File: config.mk
export PLATFORM = asap7
export DESIGN_NAME = fetch_unit
export DESIGN_NICKNAME = d
export VERILOG_FILES = /design/src/rtl/fetch_unit_pkg.sv /design/src/rtl/fetch_fifo.sv /design/src/rtl/fetch_unit.sv
export SDC_FILE = /design/constraint.sdc
export NUM_CORES = 1
export LEC_CHECK = 0
export BUFFER_PORTS_ARGS = -buffer_cell BUFx4_ASAP7_75t_R
export CORE_MARGIN = 1.5
export CORE_UTILIZATION = 54
export CORNER = TC
export CTS_BUF_LIST = BUFx4_ASAP7_75t_R
export DETAILED_ROUTE_END_ITERATION = 10
export PLACE_DENSITY = 0.76
export SLEW_MARGIN = 10
export SYNTH_ARGS = -nofsm -noshare
export SYNTH_HDL_FRONTEND = slang
export SYNTH_SLANG_ARGS = --single-unit
File: constraint.sdc
# times in ps, capacitances in fF
create_clock -name clk -period 470 [get_ports clk]
set_input_delay 117.5 -clock clk [delete_from_list [all_inputs] [get_ports clk]]
set_output_delay 117.5 -clock clk [all_outputs]
set_load 1 [all_outputs]
File: src/rtl/fetch_unit_pkg.sv
// Shared definitions for the instruction fetch unit: FSM encoding, buffer
// entry layout, NOP word and default reset vector.
package fetch_unit_pkg;

  typedef enum logic {
    ST_RUN  = 1'b0,
    ST_DROP = 1'b1
  } fetch_state_e;

  typedef struct packed {
    logic [31:0] inst;
    logic [31:0] pc;
  } fetch_entry_t;

  localparam logic [31:0] NOP_WORD         = 32'h0000_0000;
  localparam logic [31:0] DEFAULT_RESET_PC = 32'h0040_0000;

  function automatic logic [31:0] word_align(input logic [31:0] addr);
    return {addr[31:2], 2'b00};
  endfunction

endpackage

File: src/rtl/fetch_fifo.sv
// Two-entry in-order buffer of fetched {inst, pc}; slot0 is always the head.
module fetch_fifo
  import fetch_unit_pkg::*;
(
  input  logic         clk,
  input  logic         reset,
  input  logic         push_i,
  input  logic         pop_i,
  input  logic         flush_i,
  input  fetch_entry_t push_entry_i,
  output fetch_entry_t head_o,
  output logic [1:0]   count_o
);

  fetch_entry_t slot0_q, slot1_q;
  logic [1:0]   count_q;

  always_ff @(posedge clk or negedge reset) begin
    if (!reset) begin
      count_q <= 2'd0;
    end else if (flush_i) begin
      count_q <= 2'd0;
    end else if (push_i && !pop_i) begin
      count_q <= count_q + 2'd1;
    end else if (pop_i && !push_i) begin
      count_q <= count_q - 2'd1;
    end
  end

  // Entries carry no reset; count alone decides what is valid.
  always_ff @(posedge clk) begin
    if (!flush_i) begin
      if (pop_i) begin
        slot0_q <= (push_i && count_q == 2'd1) ? push_entry_i : slot1_q;
        if (push_i) slot1_q <= push_entry_i;
      end else if (push_i) begin
        if (count_q == 2'd0) slot0_q <= push_entry_i;
        else                 slot1_q <= push_entry_i;
      end
    end
  end

  assign head_o  = slot0_q;
  assign count_o = count_q;

endmodule

File: src/rtl/fetch_unit.sv
// Instruction fetch unit: single-outstanding memory requester feeding a
// 2-entry buffer, with redirect handling and a DROP state for abandoned requests.
module fetch_unit
  import fetch_unit_pkg::*;
#(
  parameter logic [31:0] RESET_PC = DEFAULT_RESET_PC
)
(
  input  logic        clk,
  input  logic        reset,
  input  logic        PCWrite,
  input  logic        Redirect,
  input  logic [31:0] Redirect_PC,
  output logic        Imem_Req,
  output logic [31:0] Imem_Addr,
  input  logic        Imem_Ack,
  input  logic [31:0] Imem_Rdata,
  output logic        IF_Valid,
  output logic [31:0] IF_Inst,
  output logic [31:0] IF_PC_Plus4
);

  fetch_state_e state_q;
  logic [31:0]  fa_q;
  logic [31:0]  drop_addr_q;
  logic         active_q;
  logic [1:0]   count;
  fetch_entry_t head;
  fetch_entry_t push_entry;
  logic         ack_acc, push, pop;

  // active_q keeps the request low for the first cycle after reset release,
  // so a stray Ack left over from before reset can never be accepted.
  assign Imem_Req   = active_q && (state_q == ST_DROP || count != 2'd2);
  assign Imem_Addr  = (state_q == ST_DROP) ? drop_addr_q : fa_q;
  assign ack_acc    = Imem_Ack && Imem_Req;
  assign push       = (state_q == ST_RUN) && ack_acc && !Redirect;
  assign pop        = PCWrite && IF_Valid && !Redirect;
  assign push_entry = '{inst: Imem_Rdata, pc: fa_q};

  fetch_fifo u_fifo (
    .clk          (clk),
    .reset        (reset),
    .push_i       (push),
    .pop_i        (pop),
    .flush_i      (Redirect),
    .push_entry_i (push_entry),
    .head_o       (head),
    .count_o      (count)
  );

  assign IF_Valid    = (count != 2'd0);
  assign IF_Inst     = IF_Valid ? head.inst : NOP_WORD;
  assign IF_PC_Plus4 = IF_Valid ? head.pc + 32'd4 : 32'h0;

  always_ff @(posedge clk or negedge reset) begin
    if (!reset) begin
      state_q  <= ST_RUN;
      fa_q     <= RESET_PC;
      active_q <= 1'b0;
    end else begin
      active_q <= 1'b1;
      case (state_q)
        ST_RUN: begin
          if (Redirect) begin
            fa_q <= word_align(Redirect_PC);
            if (Imem_Req && !Imem_Ack) state_q <= ST_DROP;
          end else if (push) begin
            fa_q <= fa_q + 32'd4;
          end
        end
        ST_DROP: begin
          if (Redirect) fa_q <= word_align(Redirect_PC);
          if (Imem_Ack) state_q <= ST_RUN;
        end
        default: state_q <= ST_RUN;
      endcase
    end
  end

  // The abandoned address must stay on the bus until memory answers it.
  always_ff @(posedge clk) begin
    if (state_q == ST_RUN && Redirect && Imem_Req && !Imem_Ack) drop_addr_q <= fa_q;
  end

endmodule

==> results of run 1 <==
[power breakdown]
group	total (mW)	leakage (nW)	internal [mW]	switching [mW]
clock network	0.287	4.33	0.0897	0.197
logic	0.392	107	0.226	0.166
registers	0.741	40.9	0.631	0.109
[worst max-delay path: cells and delay by family, from the launching register on]
kind | cells | cell delay [ps]
flip-flops | 1 | 59
AND/OR/NAND/NOR | 5 | 199
buffers and inverters | 2 | 40
[state kept, by name, summed over array words and instances, names as in the netlist]
signal and count:
u_fifo.count_o 2, active_q 1, fa_q 30, drop_addr_q 30
state_q 1, u_fifo.head_o 62, u_fifo.slot1_q 62
[per-layer routing]
| layer | track usage, % | wire length [um] | vias up | share of wire (%) |
|---|---|---|---|---|
| M1 | - | - | 4245 | - |
| M2 | 24.5 | 1270 | 5863 | 40 |
| M6 | 0 | 0 | 0 | 0 |
| M5 | 2.43 | 111 | 0 | 3.5 |
| M3 | 18.4 | 1440 | 630 | 46 |
| M7 | 0 | 0 | - | 0 |
| M4 | 3.20 | 334 | 117 | 11 |
[cell usage after synthesis, types with 2 or more instances]
cell	instances
OAI21x1	22
DFFHQNx1	154
OR4x1	25
XOR2x2	5
AND5x1	2
OR3x1	46
OA222x2	2
OA22x2	7
AND2x2	109
AOI21x1	102
AND4x1	2
OAI22x1	7
NOR2x1	98
BUFx2	109
OR5x1	10
AO21x1	142
NAND3x1	2
AOI22x1	12
DFFASRHQNx1	34
OA211x2	10
INVx1	58
NAND2x1	53
AND3x1	24
OA21x2	108
OR2x2	13
[per-stage QoR]
step,std cells,power (mW),hold slack (ps),setup TNS [ps],setup WS (ps)
6_report,1455,1.42,42.5,-342,-25.3
3_3_place_gp,1412,1.14,52.5,0,35.1
4_1_cts,1454,1.42,42.3,-411,-30.3
2_1_floorplan,1204,1.06,51.2,0,50.6
5_1_grt,1455,1.46,39.1,-664,-41.2
3_5_place_dp,1412,1.15,52.9,0,33.2
[timing repair]
| action | 4_1_cts | 5_1_grt |
|---|---|---|
| pin swaps | 16 | 12 |
| endpoints found under the setup margin | 25 | 24 |
| resized for setup | 14 | 5 |
| setup buffers | 10 | 2 |
[layout by cell type (no fill, tap or decap), types with 2 or more instances in the layout]
cell          count
INVx2             2
TIEHIx1          35
AND3x1           24
BUFx6f           13
NOR2x1           98
NAND3x1           2
AND2x2          109
INVx6             2
OA22x2            7
BUFx4f           12
BUFx4           165
AND4x1            2
OA222x2           2
OA21x2          108
OR2x2            13
AOI21x1         102
DFFASRHQNx1      34
XOR2x2            5
OAI22x1           7
CKINVDCx6p67      3
AO21x1          142
INVx1            57
OR5x1            10
INVx5             2
TIELOx1           4
OR3x1            45
AND5x1            2
OAI21x1          22
CKINVDCx8         4
NAND2x1          53
DFFHQNx1        154
BUFx3            36
OR4x1            24
AOI22x1          12
OA211x2          10
[final cells by class]
type                    instances  area, um^2
repair buffers                210        21.8
multi-input cells             808        79.9
clock buffers                  17        1.74
flip-flops and latches        188        57.8
clock inverters                15        3.31
tie cells                      39        1.71
inverters                      58        2.55
well taps                     120        3.50
fillers                      1496        95.4
[logic make-up after synthesis]
kind of cell              synth area share, %
xor gates and xnor gates                0.648
and+or+nand+nor                          23.4
buffers and inverters                    7.22
AOI/OAI and AO/OA                        29.7
DFF                                      38.9
other                                  0.0589
[final timing paths]
kind / from / endpoint / slack [ps]
hold / removal: reset / fa_q[19] / 43
setup reg to reg: fa_q[3] / fa_q[25] / 85
hold reg to reg: u_fifo.slot1_q[14] / u_fifo.slot1_q[14] / 51
max in group asynchronous: reset / fa_q[22] / 374
min in group clk: u_fifo.slot1_q[14] / u_fifo.slot1_q[14] / 51
setup / recovery: u_fifo.head_o[6] / IF_PC_Plus4[18] / -25
==> impl_metrics.ini, run 1 <==
[hold_path]
hold_path_class = input port to asynchronous set/reset pin

[timing]
setup_viol = 19
worst_pin_slew_ps = 152
hold_viol = 0
min_period_ps = 495
setup_ws_ps = -25.3
relSlewSlack_pct = 52.6
rsz0062_at_grt = true
fmax_ghz = 2.02
period_share_pct = 105
fin_worst_skew_ps = 9.25
slew_violations = 0

[finish]
area_growth_pct = 16.0
finalInstanceArea_um2 = 172
final_nets = 1391
n_antenna_cell = 0
final_util_pct = 64.4
drive_gt1_share_pct = 37.8

[detailed_routing]
drc = 0
viasPerCell = 7.46
vias = 10900
ant_nets = 0
dr.pass1.iters = 4
drtIter0Drc = 265
avgRoutedWirePerCell_um = 2.16
detail_route.wirelength_um = 3150

[grt]
grt-ovfl-total = 0
grt_usage_pct = 9.87
grt_pass1_vias = 9876
grt_pass1_wl_um = 5050
grt_max_degree = 63

[placed_design]
hpwl_um = 2240
placed_area_um2 = 166
portBuffers = 160
place_congestion = 0.553

[clocking]
numCtsBuffers = 17
hold_buffers = 0
cts_buffer_depth = 2
cts_root_buf = BUFx4
cts_htree_levels = 4
cts.sinks = 188
cts_tree = done
insertion_delay_ps = 82
clk_pin_slew_ps = 37

[setup_path]
worstPathArrival_ps = 378
cp-end-kind = output pin
cp_data_required_time_ps = 353
path_class = register to output pin
r2r_cells = 5
path_cells = OR5x1 > OR4x2 > BUFx6f > OR4x1 > OR2x2 > AND3x1 > BUFx4f
cpPeakStageDelay_ps = 59
start_kind = register
critPathMaxFanout = 5
cp_slowest_cell = DFFHQNx1

[logic_synthesis]
synth_ff_type = DFFHQNx1
yosys.area.top_type = DFFHQNx1
ys_ff_latch = 188
mappedNetlistArea_um2 = 149
synth.top_cell.area_share_pct = 30.2
netlist_instances = 1167
ys_seq_area_share_pct = 38.9
synth_area_leaders = DFFHQNx1 (30%), DFFASRHQNx1 (8.7%), AO21x1 (8.4%)
syn_area_per_cell_um2 = 0.127
synth_warnings = 1
synthArstFlopShare_pct = 18.1
synth_cell_types = 36

[floorplan]
rows = 60
core_um2 = 268
fp.dieW_um = 19.6
dieArea_um2 = 383
die_height_um = 19.6
initial_utilization_pct = 55.5
pin_count = 167

[outcome]
violations = setup timing
status = finished, violations left

[run]
maxCapViolCount = 0

[power_and_ir_drop]
p_leak_nw = 152
irDropWorstVdd_mv = 3.46
power_density_nw_per_um2 = 8240
Note: power is estimated with default switching activity, not from simulation.
==> inputs of run 2 (changes only) <==
- REMOVE_ABC_BUFFERS: unset -> 1
==> run 2 against run 1 <==
Net effect: the run still ends with setup timing unresolved; global-route usage decreased by 0.16 points; combinational power hardly changed; wire length is 0.35% lower; setup slack got worse by 3.8 ps.
==> impl_metrics.ini, run 2 (synthesis results as in run 1) <==
[finish]
area_growth_pct = 15.5
final_util_pct = 64.1
final_common_cell = BUFx4
n_antenna_cell = 0
mostFrequentLayoutCells = BUFx4 (155), DFFHQNx1 (154), AO21x1 (142), AND2x2 (109), OA21x2 (108)
drive_gt1_share_pct = 37.8
final_nets = 1390
finalInstanceArea_um2 = 171
final_cell_count_no_fill = 1454

[placed_design]
place_inst = 1405
placed_area_um2 = 165
place_congestion = 0.548
hpwl_um = 2150
portBuffers = 160

[setup_path]
r2r_cells = 5
critPathBufInv = 2
cpLargestDelayFamily = simple AND/OR/NAND/NOR gates
cpPeakStageDelay_ps = 59
critPathMaxFanout = 4
cp_num_cells = 7
cp_slowest_cell = OR5x1
cp_data_required_time_ps = 353
worstPathArrival_ps = 382
r2r_end = fa_q[25]
cp-startpoint = u_fifo.head_o[6]
timing.rr.start = fa_q[6]
critPathCapture = IF_PC_Plus4[14]
path_cells = OR5x1 > BUFx3 > OR4x1 > OR4x1 > OAI21x1 > AND3x1 > BUFx4f
r2r_slack_ps = 77
start_kind = register
cp-end-kind = output pin
path_class = register to output pin
crit_top_cell = OR4x1

[timing]
slew_violations = 0
worst_pin_slew_ps = 201
relSlewSlack_pct = 37.1
rsz0062_at_grt = true
fmax_ghz = 2.00
fin_worst_skew_ps = 7.15
setup_ws_ps = -29.1
period_share_pct = 106
min_period_ps = 499
hold_viol = 0
timing.hold.ws_ps = 42.8
setup_viol = 20

[floorplan]
die_height_um = 19.6
fp.dieW_um = 19.6
core_um2 = 268
initial_utilization_pct = 55.5
dieArea_um2 = 383
rows = 60
pin_count = 167

[detailed_routing]
drtIter0Drc = 278
ant_nets = 0
drc = 0
avgRoutedWirePerCell_um = 2.16
detail_route.wirelength_um = 3140
viasPerCell = 7.34
dr.pass1.iters = 4
vias = 10700

[clocking]
cts.sinks = 188
hold_buffers = 0
numCtsBuffers = 17
cts_root_buf = BUFx4
insertion_delay_ps = 80
clk_pin_slew_ps = 35
cts_htree_levels = 4
cts_buffer_depth = 2
cts_tree = done

[power_and_ir_drop]
p_total_mw = 1.41
irDropWorstVdd_mv = 3.61
power_density_nw_per_um2 = 8210
p_leak_nw = 152

[grt]
grt-ovfl-total = 0
grt_pass1_wl_um = 4940
grt-busiest-layer = M2
grt_usage_pct = 9.71
gr-usage-m4_pct = 2.61
grtUsagem2_pct = 23.7
grt_max_degree = 89
use_m3_pct = 19.1
grt_pass1_vias = 9834

[run]
maxCapViolCount = 0

[hold_path]
hold_path_class = input port to asynchronous set/reset pin

[outcome]
status = finished, violations left
violations = setup timing
## run 2: cell types whose count changed in the layout (fill, tap and decap cells not counted), moves of 2 or more
| cell | previous run | this run |
|---|---|---|
| BUFx6f | 13 | 11 |
| BUFx4 | 165 | 155 |
| CKINVDCx8 | 4 | 1 |
| BUFx4f | 12 | 19 |
| BUFx3 | 36 | 40 |
## run 2: power breakdown
part / switching [mW] / internal, mW / leakage, nW / total [mW]
registers: 0.108 / 0.631 / 40.9 / 0.739
logic: 0.165 / 0.225 / 107 / 0.390
clock network: 0.192 / 0.0872 / 4.09 / 0.279
total: 0.464 / 0.943 / 152 / 1.41
## run 2: per-layer routing
metal  share of wire [%]  routed length, um
M7                     0                  0
M6                     0                  0
M5                   2.6                 82
M4                    10                313
M3                    47               1470
M2                    41               1280
## run 2: worst min path at each step
stage,end,depth (start not counted),slack [ps]
6_report,fa_q[12],1,43
5_1_grt,fa_q[12],1,37
4_1_cts,fa_q[12],1,44
3_5_place_dp,u_fifo.slot1_q[14],1,54
3_3_place_gp,u_fifo.slot1_q[14],1,53
2_1_floorplan,u_fifo.slot1_q[14],1,51
## run 2: layout make-up
cell class                      instances  area [um^2]
Tap cell                              120         3.50
Clock buffer                           17         1.74
Inverter                               58         2.55
Clock inverter                         15         2.65
Multi-Input combinational cell        809         80.1
Timing Repair Buffer                  208         21.4
Fill cell                            1455         96.2
Sequential cell                       188         57.8
Tie cell                               39         1.71
## run 2: per-stage QoR
stage	setup TNS (ps)	setup WS [ps]
finish	-270	-29.1
global route	-571	-41.9
detailed placement	0	31.8
global placement	0	32.0
CTS	-341	-32.0
floorplan	-31268	-258
## run 2: repair_timing
item / in CTS / in global routing
setup endpoints to repair: 20 / 59
gates cloned: 1 / 0
setup buffers: 12 / 5
pin swaps: 24 / 16
gates resized for setup: 25 / 6
